<file path="config.mk">
export PLATFORM = asap7
export DESIGN_NAME = l1_bus_scheduler
export DESIGN_NICKNAME = d
export VERILOG_FILES = /design/src/rtl/l1_bus_scheduler.sv
export SDC_FILE = /design/constraint.sdc
export NUM_CORES = 1
export LEC_CHECK = 0
export BUFFER_PORTS_ARGS = -buffer_cell BUFx4_ASAP7_75t_R
export CAP_MARGIN = 0
export CORE_UTILIZATION = 45
export CORNER = TC
export DETAILED_ROUTE_END_ITERATION = 7
export PLACE_DENSITY = 0.81
export SLEW_MARGIN = 20
export SYNTH_ARGS = -nofsm -noshare
export SYNTH_HDL_FRONTEND = slang
export SYNTH_SLANG_ARGS = --single-unit
export TNS_END_PERCENT = 1
</file>
<file path="constraint.sdc">
# times in ps, capacitances in fF
create_clock -name clk -period 650 [get_ports clk]
set_clock_uncertainty 15 [all_clocks]
set_input_delay 32.5 -clock clk [delete_from_list [all_inputs] [get_ports clk]]
set_output_delay 32.5 -clock clk [all_outputs]
set_load 0.5 [all_outputs]
</file>
<file path="src/rtl/l1_bus_scheduler.sv">
// l1_bus_scheduler
//   Arbitrates the L1 requesters (0=DCACHE, 1=DMMU, 2=ICACHE, 3=IMMU) onto one
//   downstream memory request channel. Grants use round-robin. Write bursts are
//   forwarded beat by beat from the granted requester. Read returns are routed
//   back by id. The number of reads in flight is capped at MAX_OUTSTANDING.
//
//   Optional feature macro: L1_SCHED_DCACHE_PRIORITY_EN
//     When defined, requester 0 wins any cycle it is eligible, and that grant
//     leaves the round-robin pointer untouched.
//
// Ports
//   clk, rst_n                     clock; synchronous active-low reset
//   req_valid/addr/rnw/len         per-requester request (len = beats - 1)
//   req_ready                      one-hot accept, combinational, IDLE only
//   wr_valid/wr_data/wr_ready      per-requester write beats
//   mem_req_valid/ready            registered downstream request handshake
//   mem_addr/rnw/len/id            downstream request fields (id = requester)
//   mem_wr_valid/data/ready        forwarded write beats
//   mem_rd_valid/data/id/last      read return from memory
//   rd_valid/rd_data/rd_last       routed read return (one-hot valid)
//
//   Requester ids are 2 bits wide, so NUM_REQ must be in 1..4.
module l1_bus_scheduler #(
   parameter int NUM_REQ         = 4,
   parameter int MAX_OUTSTANDING = 4
) (
   input  logic                  clk,
   input  logic                  rst_n,
   input  logic [NUM_REQ-1:0]    req_valid,
   input  logic [NUM_REQ*32-1:0] req_addr,
   input  logic [NUM_REQ-1:0]    req_rnw,
   input  logic [NUM_REQ*2-1:0]  req_len,
   output logic [NUM_REQ-1:0]    req_ready,
   input  logic [NUM_REQ-1:0]    wr_valid,
   input  logic [NUM_REQ*32-1:0] wr_data,
   output logic [NUM_REQ-1:0]    wr_ready,
   output logic                  mem_req_valid,
   input  logic                  mem_req_ready,
   output logic [31:0]           mem_addr,
   output logic                  mem_rnw,
   output logic [1:0]            mem_len,
   output logic [1:0]            mem_id,
   output logic                  mem_wr_valid,
   output logic [31:0]           mem_wr_data,
   input  logic                  mem_wr_ready,
   input  logic                  mem_rd_valid,
   input  logic [31:0]           mem_rd_data,
   input  logic [1:0]            mem_rd_id,
   input  logic                  mem_rd_last,
   output logic [NUM_REQ-1:0]    rd_valid,
   output logic [31:0]           rd_data,
   output logic                  rd_last
);

   typedef enum logic [1:0] {
      IDLE  = 2'd0,
      REQ   = 2'd1,
      WDATA = 2'd2
   } state_t;

   state_t             state_r, state_nxt_s;
   logic [1:0]         rr_ptr_r;
   logic [2:0]         outst_r;
   logic [1:0]         beat_cnt_r;
   logic               mem_req_valid_r;
   logic [31:0]        mem_addr_r;
   logic               mem_rnw_r;
   logic [1:0]         mem_len_r;
   logic [1:0]         mem_id_r;

   logic [NUM_REQ-1:0] eligible_s;
   logic               rd_room_s;
   logic               grant_found_s;
   logic               pri_grant_s;
   logic [1:0]         winner_s;
   logic [1:0]         scan_idx_s;
   logic               accept_s;
   logic [31:0]        win_addr_s;
   logic               win_rnw_s;
   logic [1:0]         win_len_s;
   logic               sel_wr_valid_s;
   logic [31:0]        sel_wr_data_s;
   logic               req_hs_s;
   logic               wr_hs_s;
   logic               rd_inc_s;
   logic               rd_dec_s;

   // A read is only eligible while there is room for one more read in flight;
   // writes stay eligible so they can get past a saturated read stream.
   always_comb begin
      rd_room_s = (outst_r < 3'(MAX_OUTSTANDING));
      for (int i = 0; i < NUM_REQ; i++) begin
         eligible_s[i] = req_valid[i] & (~req_rnw[i] | rd_room_s);
      end
   end

   // Round-robin search among eligible requesters starting at rr_ptr.
   always_comb begin
      grant_found_s = 1'b0;
      winner_s      = 2'd0;
      pri_grant_s   = 1'b0;
      scan_idx_s    = 2'd0;
      for (int i = 0; i < NUM_REQ; i++) begin
         scan_idx_s = 2'((int'(rr_ptr_r) + i) % NUM_REQ);
         if (!grant_found_s && eligible_s[scan_idx_s]) begin
            grant_found_s = 1'b1;
            winner_s      = scan_idx_s;
         end else begin
            grant_found_s = grant_found_s;
         end
      end
`ifdef L1_SCHED_DCACHE_PRIORITY_EN
      if (eligible_s[0]) begin
         grant_found_s = 1'b1;
         winner_s      = 2'd0;
         pri_grant_s   = 1'b1;
      end else begin
         pri_grant_s   = 1'b0;
      end
`endif
   end

   // Winner request fields, and the latched requester's write beat.
   always_comb begin
      win_addr_s     = 32'd0;
      win_rnw_s      = 1'b0;
      win_len_s      = 2'd0;
      sel_wr_valid_s = 1'b0;
      sel_wr_data_s  = 32'd0;
      for (int i = 0; i < NUM_REQ; i++) begin
         win_addr_s     = (winner_s == 2'(i)) ? req_addr[i*32 +: 32] : win_addr_s;
         win_rnw_s      = (winner_s == 2'(i)) ? req_rnw[i]           : win_rnw_s;
         win_len_s      = (winner_s == 2'(i)) ? req_len[i*2 +: 2]    : win_len_s;
         sel_wr_valid_s = (mem_id_r == 2'(i)) ? wr_valid[i]          : sel_wr_valid_s;
         sel_wr_data_s  = (mem_id_r == 2'(i)) ? wr_data[i*32 +: 32]  : sel_wr_data_s;
      end
   end

   // Handshake-side outputs; all valids/readies are forced low during reset.
   always_comb begin
      accept_s     = (state_r == IDLE) && grant_found_s;
      req_ready    = {NUM_REQ{1'b0}};
      wr_ready     = {NUM_REQ{1'b0}};
      rd_valid     = {NUM_REQ{1'b0}};
      mem_wr_valid = rst_n && (state_r == WDATA) && sel_wr_valid_s;
      mem_wr_data  = sel_wr_data_s;
      rd_data      = mem_rd_data;
      rd_last      = mem_rd_last;
      for (int i = 0; i < NUM_REQ; i++) begin
         req_ready[i] = rst_n & accept_s & (winner_s == 2'(i));
         wr_ready[i]  = rst_n & (state_r == WDATA) & (mem_id_r == 2'(i)) & mem_wr_ready;
         rd_valid[i]  = rst_n & mem_rd_valid & (mem_rd_id == 2'(i));
      end
      req_hs_s = mem_req_valid_r && mem_req_ready;
      wr_hs_s  = mem_wr_valid && mem_wr_ready;
      rd_inc_s = req_hs_s && mem_rnw_r;
      // Returns with nothing outstanding must not underflow the counter.
      rd_dec_s = mem_rd_valid && mem_rd_last && (outst_r != 3'd0);
   end

   // Next-state logic.
   always_comb begin
      state_nxt_s = state_r;
      case (state_r)
         IDLE: begin
            if (accept_s) begin
               state_nxt_s = REQ;
            end else begin
               state_nxt_s = IDLE;
            end
         end
         REQ: begin
            if (req_hs_s) begin
               state_nxt_s = mem_rnw_r ? IDLE : WDATA;
            end else begin
               state_nxt_s = REQ;
            end
         end
         WDATA: begin
            if (wr_hs_s && (beat_cnt_r == 2'd0)) begin
               state_nxt_s = IDLE;
            end else begin
               state_nxt_s = WDATA;
            end
         end
         default: state_nxt_s = IDLE;
      endcase
   end

   // State register.
   always_ff @(posedge clk) begin
      if (!rst_n) begin
         state_r <= IDLE;
      end else begin
         state_r <= state_nxt_s;
      end
   end

   // Downstream request register: loaded on accept, held until handshake.
   always_ff @(posedge clk) begin
      if (!rst_n) begin
         mem_req_valid_r <= 1'b0;
         mem_addr_r      <= 32'd0;
         mem_rnw_r       <= 1'b0;
         mem_len_r       <= 2'd0;
         mem_id_r        <= 2'd0;
      end else if (accept_s) begin
         mem_req_valid_r <= 1'b1;
         mem_addr_r      <= win_addr_s;
         mem_rnw_r       <= win_rnw_s;
         mem_len_r       <= win_len_s;
         mem_id_r        <= winner_s;
      end else if (req_hs_s) begin
         mem_req_valid_r <= 1'b0;
      end
   end

   // Round-robin pointer; a DCACHE priority grant does not advance it.
   always_ff @(posedge clk) begin
      if (!rst_n) begin
         rr_ptr_r <= 2'd0;
      end else if (accept_s && !pri_grant_s) begin
         rr_ptr_r <= 2'((int'(winner_s) + 1) % NUM_REQ);
      end
   end

   // Write beat counter: loaded with len on a write request handshake.
   always_ff @(posedge clk) begin
      if (!rst_n) begin
         beat_cnt_r <= 2'd0;
      end else if (req_hs_s && !mem_rnw_r) begin
         beat_cnt_r <= mem_len_r;
      end else if (wr_hs_s && (beat_cnt_r != 2'd0)) begin
         beat_cnt_r <= beat_cnt_r - 2'd1;
      end
   end

   // Reads in flight; a same-cycle issue and final return cancel out.
   always_ff @(posedge clk) begin
      if (!rst_n) begin
         outst_r <= 3'd0;
      end else begin
         case ({rd_inc_s, rd_dec_s})
            2'b10:   outst_r <= (outst_r < 3'(MAX_OUTSTANDING)) ? outst_r + 3'd1 : outst_r;
            2'b01:   outst_r <= outst_r - 3'd1;
            default: outst_r <= outst_r;
         endcase
      end
   end

   assign mem_req_valid = mem_req_valid_r;
   assign mem_addr      = mem_addr_r;
   assign mem_rnw       = mem_rnw_r;
   assign mem_len       = mem_len_r;
   assign mem_id        = mem_id_r;

endmodule

</file>
==> results.txt, run 1 <==
The worst reg2reg path endpoint is mem_addr[28]. Data on the critical path is required at its endpoint by 688 ps. Setup slack after layout: 139 ps. The tools report the critical path arrival as 550 ps.

The startpoint of the lowest-slack hold path was req_addr[58]. For the global routing usage on M2, the log shows 0.294. The relative max-transition margin was 0.284. The via count of the first global-routing pass is 8086. The run finished with clean final reports. Once the clock tree was built, the setup fixing pass inserted 0 buffers. The core outline area is 199 um^2. The tools report the M4 track demand over resource as 0.0559. After filler insertion, the fill cell instance count of the layout stands at 1017. Gates resized during post-CTS repair numbered 0.

TritonCTS built the clock tree. Number of DRC markers after the initial detailed-route iteration: 145. The overall die width was 16.2 um; the pin count of the biggest net entering global routing was 69. The worst hold path passes through 3 cells. The chip height was 16.2 um; the routability-driven placement congestion ratio was 0.615. The logs give 1062 for the net count after synthesis and 0 for the total count of hold-check failures in the final report. The tools report the post-placement cell count as 1116. Setup total negative slack on the finished layout was measured at 0 ps. Most common cell after layout, fill and taps aside: BUFx4.

The core utilization of the finished layout was 0.647; the number of standard cells in the layout, taps in and fillers out was 1192. The finished layout cell area came out at 129 um^2. Walking the worst path, the cells encountered are OAI21x1 -> NAND3x1 -> BUFx3 -> AND3x1 -> BUFx3 -> AO31x2 -> OA31x2 -> BUFx2.

In this design, the critical path's most frequently occurring cell is BUFx3. The first global-routing pass estimated 4470 um of wire. The logs give 2 for the maximum buffer depth of the clock tree and 0.241 for the M3 usage. In this run the power density over the cells is 4090 nW/um^2. The tools report the CTS H-tree depth as 2. The run gives 61 ps as the insertion delay of the later-clocked pin in the worst-skew pair. The layer with the highest usage after global routing was M2. Counting flops and latches in the post-synthesis netlist gives 47. Dividing the synthesized area by the synthesized cell count gives 0.122 um^2.

The cell sitting at the root of the clock tree is a BUFx4. At the pin with the least slew margin, the transition time is 229 ps. Leaving out fill and tap cells, the most frequent cells in the layout are 372 x BUFx4, 113 x OA21x2, 71 x AND2x2, 71 x AO21x1, 69 x OA31x2. The tools report the capture endpoint of the worst hold path as mem_addr[26]. The tool flagged a number of max-cap violations equal to 0.

The layout overhead on the synthesized area came out at 41.5%. In this run the cell area of the synthesized design comes to 90.9 um^2. The count of nets left with antenna violations once routing finished came out at 0. The initial standard-cell utilization of the core was 0.457; the boundary pin count was 432. The sequential element share of the synthesized area was 0.151. Setup repair after global routing left no endpoint under its margin.

The biggest fanout along the worst timing path was 36; the total half-perimeter wirelength after legalization and detailed placement was 2300 um. After detailed routing, the average wire length per cell comes to 2.58 um. Across all hold checks on the routed design, the worst slack comes to 2.68 ps.

Before antenna repair, the detailed router went through 4 iterations. The slowest stage of the critical path is the DFFHQNx1 cell. Setup violations remaining at the end of the flow were counted as 0. Summed over all cells, the static leakage comes to 117 nW. The diode insertion count for antenna repair came out at 0. The synthesized netlist contains 34 unique library cells.

The clock drives 47 sinks. The total overflow left after global routing is 0. The total power draw is 0.526 mW, and the instance area after placement is 123 um^2.

The final worst-path cycle share was 0.787. Synthesis produced 746 cells. In this run the worst hold path is classified as input pin to register.

In this run the critical register-to-register path is launched from outst_r[2]. The run gives 1 as the synthesis warning total. After clock tree synthesis, the clock-pin slew on the worst setup and hold paths is 31 ps. Based on the critical path, the design can be clocked at up to 1.96 GHz.

Dividing the detail-routed via count by the number of cells gives 7.47. The worst setup path is launched from a register. The total via count in the routed design is 8907, and the time the worst path needs with I/O delays and setup is 511 ps.

At the placement stage, the worst setup path has a slack of 110 ps. The tools report the number of pins exceeding their max-slew limit in the final report as 0. The overall track demand over capacity in global routing is 0.135, and the number of buffers inserted by hold repair at cts is 37. In the synthesized netlist the dominant register cell turns out to be DFFHQNx1.

After floorplanning, the core was divided into 52 placement rows. The number of remaining DRC errors was 0. For flop-to-flop paths, the worst setup slack is 139 ps.

The floorplan step defined a die boundary enclosing 263 um^2. The depth of the worst register-to-register path works out to 8. STA classifies the critical path endpoint as a register. Number of input and output port buffers inserted: 367.

The fraction of registers with async set/reset came out at 0. The worst-case IR drop observed on VDD is 1.39 mV. The share of layout cells above drive strength 1 is 0.733. The number of clock buffers inserted by TritonCTS is 5, and the delay of the slowest cell on the worst path is 107 ps. By startpoint and endpoint, the worst setup path is classified as register to register. The run gives 1403 as the count of nets after finishing. The tools report the total detailed-routing wirelength as 3080 um.
==> critical path: cells and delay by family, from the launching register on <==
kind	cells	cell delay (ps)
flops	1	107
simple gates	2	111
buf+inv	3	149
compound gates	3	101
==> how the worst max path moves through the flow <==
stage / from / to / cells after the start
CTS: outst_r[2] / mem_addr[21] / 7
finish: outst_r[2] / mem_addr[28] / 8
floorplan: outst_r[2] / mem_addr[16] / 8
global route: outst_r[2] / mem_addr[28] / 8
detailed placement: outst_r[2] / rr_ptr_r[1] / 6
global placement: outst_r[2] / rr_ptr_r[1] / 6
==> metal layers <==
metal  routed length [um]  part of all wire
M7                      0                 0
M6                     10            0.0032
M5                    279             0.091
M4                    442              0.14
M3                   1340              0.43
M2                   1010              0.33
==> sequential cells by signal, indices dropped and copies added (netlist names) <==
| register | count |
|---|---|
| mem_addr | 32 |
| rr_ptr_r | 2 |
| mem_req_valid | 1 |
| state_r | 2 |
| mem_len | 2 |
| beat_cnt_r | 2 |
| outst_r | 3 |
| mem_id | 2 |
| mem_rnw | 1 |
==> kinds of logic after synthesis <==
logic type	share of synthesized area
flops	0.151
compound gates	0.487
buf+inv	0.135
xor+xnor	0.00530
simple gates	0.221
==> cell usage after synthesis (2+ instances only) <==
cell	instances	area, um^2
OAI21x1	4	0.467
OA31x2	69	15.1
BUFx2	90	6.56
AO31x2	34	7.93
OR4x1	2	0.204
AO21x1	71	6.21
NOR2x1	3	0.262
BUFx3	5	0.437
OA211x2	10	1.17
INVx1	53	2.32
XNOR2x2	3	0.481
AND2x2	71	6.21
AOI21x1	3	0.350
OR3x1	2	0.175
NAND2x1	7	0.612
BUFx6f	14	2.04
AND3x1	51	4.46
AOI211x1	2	0.350
OR2x2	33	2.89
OA21x2	113	11.5
BUFx12f	3	0.787
AND4x1	43	4.39
AO211x2	3	0.700
DFFHQNx1	47	13.7
==> cell type report <==
class	instances	area (um^2)	share of cell area
repair buffers	446	43.7	0.340
flip-flops and latches	47	13.7	0.107
inverters	55	2.46	0.0192
clock buffers	7	0.700	0.00544
multi-input cells	532	64.9	0.505
clock inverters	1	0.102	0.000794
well taps	104	3.03	0.0236
==> power breakdown <==
group | internal, mW | switching, mW | leakage [nW] | total (mW)
Sequential | 0.108 | 0.00902 | 10.7 | 0.117
Clock | 0.0193 | 0.0316 | 0.929 | 0.0510
Combinational | 0.213 | 0.145 | 105 | 0.358
Note: power is estimated with default switching activity, not from simulation.
==> inputs of run 2 (changes only) <==
==> constraint.sdc (replaced) <==
# times in ps, capacitances in fF
create_clock -name clk -period 510 [get_ports clk]
set_clock_uncertainty 15 [all_clocks]
set_input_delay 25.5 -clock clk [delete_from_list [all_inputs] [get_ports clk]]
set_output_delay 25.5 -clock clk [all_outputs]
set_load 0.5 [all_outputs]
==> run 2 against run 1 <==
Final area up 0.17%. Hold slack worse by 0.31 ps. Total power up 28%. Cell count up 0.34%. Sequential share of layout area about the same. Routed wire length down 1.6%. Count of clock-buffer cells in the layout down 1. Global-route usage up 0.095 points. Register-to-register slack worse by 65 ps. Sequential cell count unchanged. Non-clock buffer count up 5. Sequential power up 27%. Critical path type is now register to primary output. Critical endpoint is now req_ready[1].
==> results.txt, run 2 (synthesis results as in run 1) <==
The cell sitting at the root of the clock tree is a BUFx4. The run finished with clean final reports. In this run the static leakage power is 117 nW. The final worst-path cycle share was 0.892. For the total detailed-routing wirelength, the log shows 3030 um. The run gives 0.606 as the routability-driven placement congestion ratio. The logs give 13.7 um^2 for the register area and 1408 for the count of nets after finishing. The number of antenna diodes in the final layout is 0. The die is 16.2 um wide. The multi-input combinational cells in the finished layout cover a total of 64.9 um^2. The time the worst path needs with I/O delays and setup was 455 ps; the first-pass GRT wire length was 4520 um.

STA classifies the critical path endpoint as a primary output. The number of clock buffers added by TritonCTS is 5. Global routing finished with a remaining overflow of 0.

Setup repair after global routing left no endpoint under its margin. The mean number of vias per cell is 7.32. The run gives 1033 as the number of filler instances in the final layout. STA classifies the critical path startpoint as a register.

The H-tree generated during clock tree synthesis spans 2 levels. The floorplan step set the die height to 16.2 um. The run gives 2 as the maximum buffer depth of the clock tree. Entering global routing, the biggest net connects 69 pins.

TritonCTS built the clock tree. The region available for standard cell placement spans 199 um^2. The detailed router placed 8757 vias in this run.

Data on the critical path arrives at its endpoint at 415 ps. The count of buffers added by post-CTS timing repair for setup was 0; the number of pins exceeding their max-slew limit in the final report was 0. The share of layout cells above drive strength 1 is 0.734, and the wire length per cell after detailed routing is 2.54 um. Setup violations remaining at the end of the flow were counted as 0.

The initial standard-cell utilization of the core was 0.457; the total power draw was 0.671 mW. The final antenna-violating net count was 0; the layout overhead on the synthesized area was 41.7%. The boundary pin count is 432, and the post-CTS clock slew at the launch and capture registers of the worst setup and hold paths is 28 ps. The via count of the first global-routing pass came out at 8224.

The highest routing layer actually used is M7. Dividing total power by cell area gives a power density of 5210 nW/um^2. The number of search-and-repair iterations in the first detailed-routing pass is 4, and the floorplan row count is 52. The total count of hold-check failures in the final report was 0; the worst IR drop on VDD was 2.00 mV. The number of DRC markers after the initial detailed-route iteration is 160, and the relative max-transition margin is 0.400. The detailed router put a total of 982 um of wire on M2. Insertion delay of the later-clocked pin in the worst-skew pair: 60 ps.

The overall track demand over capacity in global routing came out at 0.135. After detailed routing, the number of remaining DRC violations is 0. The detailed-routed wire length on M4 came out at 462 um.

The worst hold path belongs to the class input pin to register. The number of flip-flops in the largest register was 32. In this run the tool buffered the top-level ports with 367 buffer cells. The transition time at the pin with the least slew margin was 192 ps; the sum of negative setup slack was 0 ps. The HPWL after detailed placement is 2320 um. The path type of the worst setup path is register to primary output. The die covers 263 um^2. In this run, post-CTS repair resized a total of 0 instances. The library cell used most frequently in the layout, excluding fill and tap cells, is BUFx4. The clock drives 47 sinks.

The required time at the worst-slack endpoint was 470 ps. The fmax is 2.20 GHz, and the biggest fanout along the worst timing path is 46. The logs give 0 for the reported max-cap violation count and 1300 um for the sum of M3 wire segment lengths after detailed routing. In the layout the commonest cells are 372 x BUFx4, 113 x OA21x2, 71 x AND2x2, 71 x AO21x1, 70 x BUFx2.
run 2: metrics by stage:
| stage | worst slack (ps) | instance area [um^2] | instances | hold slack, ps | utilization |
|---|---|---|---|---|---|
| 2_1_floorplan | 179 | 90.9 | 746 | 26.9 | - |
| 3_3_place_gp | 106 | 123 | 1120 | 36.0 | 0.620 |
| 3_5_place_dp | 103 | 123 | 1120 | 36.0 | 0.620 |
| 4_1_cts | 50.3 | 129 | 1196 | 0.693 | 0.648 |
| 5_1_grt | 40.7 | 129 | 1196 | 0.0665 | 0.648 |
| 6_report | 54.9 | 129 | 1196 | 2.37 | 0.648 |
run 2: final cells by class:
class                   instances  area share
inverters                      55      0.0191
well taps                     104      0.0235
clock buffers                   6     0.00453
multi-input cells             532       0.504
flip-flops and latches         47       0.107
repair buffers                451       0.342
clock inverters                 1    0.000566
run 2: routing by layer:
layer | track usage | vias to the layer above
M6 | 0.00456 | 2
M1 | - | 3343
M5 | 0.0652 | 20
M3 | 0.247 | 725
M7 | 0 | -
M2 | 0.297 | 4393
M4 | 0.0559 | 274
run 2: worst paths after layout:
kind                 startpoint             to  slack [ps]  depth (start not counted)
setup / recovery     outst_r[2]   req_ready[1]          55                          7
setup reg to reg     outst_r[2]   mem_addr[23]          74                          8
hold / removal    mem_req_ready  mem_req_valid           2                          4
hold reg to reg   mem_req_valid  mem_req_valid          61                          2
run 2: timing repair:
action	in CTS	in global routing
endpoints found under the hold margin	35	0
endpoints found under the setup margin	0	0
hold buffers	69	0
run 2: critical path, cell delays in order (launching register included):
cell and delay [ps]:
DFFHQNx1 104, INVx2 33, AO211x2 29, AO221x1 38, NAND2x2 16, BUFx3 64, AND3x1 43, BUFx4 25
run 2: report_power, final:
part / switching [mW] / internal (mW)
combinational: 0.185 / 0.278
clock: 0.0375 / 0.0207
sequential: 0.0117 / 0.137
==> inputs of run 3 (changes only) <==
--- a/config.mk
+++ b/config.mk
@@ -10,7 +10,8 @@
 export CORE_UTILIZATION = 45
 export CORNER = TC
 export DETAILED_ROUTE_END_ITERATION = 7
-export PLACE_DENSITY = 0.81
+export MAX_ROUTING_LAYER = M5
+export PLACE_DENSITY = 0.88
 export SLEW_MARGIN = 20
 export SYNTH_ARGS = -nofsm -noshare
 export SYNTH_HDL_FRONTEND = slang
==> run 3 against run 2 <==
Core utilization increased by 0.43 points. Sequential power about the same. Count of clock-buffer cells in the layout increased by 1. Critical endpoint is now req_ready[3]. Highest routed layer is now M5.
==> results.txt, run 3 (synthesis results as in run 1) <==
The first detailed-routing pass ran for 4 iterations. Biggest fanout along the worst timing path: 33. The time the worst path needs with I/O delays and setup is 469 ps, and the routability-driven placement congestion ratio is 0.640.

Setup violations remaining at the end of the flow were counted as 0. TritonCTS built the clock tree. The min-delay analysis places its worst path in the category input pin to register. At the pin with the least slew margin, the transition time is 238 ps. The logs give 123 um^2 for the instance area after placement and 1201 for the number of standard cells in the layout, taps in and fillers out. For the total count of hold-check failures in the final report, the log shows 0. The detailed router put a total of 956 um of wire on M2.

For the worst-skew pair, the clock arrives at the later sink with an insertion delay of 61 ps. After detailed placement, the design holds a cell count of 1122. The worst register-to-register path begins at outst_r[2].

The total buffers and inverters traversed by the critical path is 3. The slowest stage cell on the critical path is DFFHQNx1. Dividing total power by cell area gives a power density of 5390 nW/um^2. For the finished layout cell area, the log shows 130 um^2. STA classifies the critical path endpoint as a primary output. The wire length per cell after detailed routing was 2.54 um.

The area growth from synthesis to layout is 42.7%. The sum of M3 wire segment lengths after detailed routing came out at 1300 um. The mean number of vias per cell came out at 7.37. The flow ran to the end, and the final reports show no timing, DRC or antenna violations. The final worst-path cycle share is 0.920.

The residual overflow from global routing is 0. The tools report the final antenna-violating net count as 0. Along the worst hold path, the cell count comes to 3. The number of flip-flops in the largest register works out to 32.

Kind of cell adding the most delay to the critical path: buffers and inverters. The worst-case IR drop observed on VDD is 2.29 mV. The run gives 52 as the floorplan row count. Wires add up to 3050 um. The tool flagged a number of max-cap violations equal to 0. The initial standard-cell utilization of the core was 0.457; the clock sink count was 47. The tools report the total half-perimeter wirelength after legalization and detailed placement as 2330 um.

Worst reg2reg path endpoint: mem_addr[23]. Measured in cells, the most critical reg-to-reg path has a length of 8. The core outline area was 199 um^2.

The overall die width is 16.2 um. The count of buffers added on input and output ports is 367. For the CTS H-tree depth, the log shows 2. The path type of the worst setup path was register to primary output.

Derived from the worst setup path, the maximum achievable clock frequency is 2.13 GHz. The tools report the capture endpoint of the worst hold path as mem_rnw. The logs give 8281 for the via count of the first global-routing pass and 0 for the diode insertion count for antenna repair. The pin count of the biggest net entering global routing is 71, and the number of pins exceeding their max-slew limit in the final report is 0.

Setup slack on the worst reg-to-reg path comes out at 77 ps. The total via count in the routed design is 8850, and the delay of the slowest cell on the worst path is 106 ps. Required time at the worst-slack endpoint: 470 ps.

The kind of start point of the critical path is a register. The logs give 0 for the count of buffers added by post-CTS timing repair for setup and 119 nW for the leakage dissipation. The detailed router finished its first iteration with 186 violations. The critical path goes through INVx2 -> AO21x1 -> OAI21x1 -> AND3x1 -> BUFx10 -> AND3x1 -> BUFx4.

Overall track demand over capacity in global routing: 0.176. The relative max-transition margin came out at 0.255. The tools report the core utilization of the finished layout as 0.653. The number of remaining DRC errors was 0; the maximum buffer depth of the clock tree was 2.

Buffers inserted during clock tree synthesis total 5. The number of buffers inserted by hold repair at cts came out at 69. In this run the most critical hold path is launched from req_rnw[2]. Once the clock tree was built, the resizer swapped 0 gates to a different size.

432 I/O pins were placed. Measured along the y axis, the die boundary spans 16.2 um. In the layout the commonest cells are 372 x BUFx4, 113 x OA21x2, 72 x BUFx2. The logs give 429 ps for the critical path arrival and 263 um^2 for the total die area. In the final timing run, aggregate negative setup slack is 0 ps. Wire segments on M4 add up to 478 um in the final route.

The library cell used most frequently in the layout, excluding fill and tap cells, is BUFx4. The run gives 1412 as the count of nets after finishing. Setup repair after global routing left no endpoint under its margin. The first global-routing pass estimated 4520 um of wire. The cell occurring most often along the worst timing path was AND3x1. The share of layout cells above drive strength 1 is 0.736.

After clock tree synthesis, the clock-pin slew on the worst setup and hold paths is 33 ps. The tree is rooted in a BUFx4.
[run 3: power breakdown]
| group | internal [mW] | switching [mW] | leakage, nW | total (mW) |
|---|---|---|---|---|
| Combinational | 0.280 | 0.190 | 106 | 0.470 |
| Sequential | 0.137 | 0.00951 | 10.7 | 0.147 |
| Clock | 0.0407 | 0.0415 | 1.53 | 0.0822 |
[run 3: final cells by class]
type / instances / area, um^2
clock inverter: 1 / 0.117
multi-input combinational: 532 / 64.9
clock buffer: 7 / 1.02
timing repair buffer: 455 / 44.4
inverter: 55 / 2.46
tap: 104 / 3.03
fill: 962 / 69.0
sequential: 47 / 13.7
[run 3: how the worst max path moves through the flow]
| stage | start | to | slack, ps | depth (start not counted) |
|---|---|---|---|---|
| 5_1_grt | outst_r[2] | req_ready[3] | 29 | 7 |
| 6_report | outst_r[2] | req_ready[3] | 41 | 7 |
| 3_5_place_dp | outst_r[2] | mem_addr[14] | 114 | 7 |
| 4_1_cts | outst_r[2] | req_ready[3] | 48 | 7 |
| 3_3_place_gp | outst_r[2] | mem_addr[11] | 118 | 7 |
| 2_1_floorplan | outst_r[2] | mem_addr[16] | 179 | 8 |
[run 3: per-layer routing]
layer	GRT usage	part of all wire	up-vias
M2	0.283	0.31	4397
M3	0.249	0.43	793
M7	-	0	-
M6	-	0	0
M1	-	-	3352
M5	0.0752	0.10	0
M4	0.0608	0.16	308
[run 3: metrics by stage]
stage               power, mW  hold WS, ps  setup WS [ps]
floorplan               0.476         26.9            179
global placement        0.597         36.0            118
detailed placement      0.600         36.0            114
CTS                     0.698        0.552           48.2
global route            0.720         2.85           28.8
finish                  0.699         4.27           40.7
[run 3: tightest hold or removal path, stage by stage]
cell	delay, ps
BUFx4	22
OR3x1	25
AO33x2	25
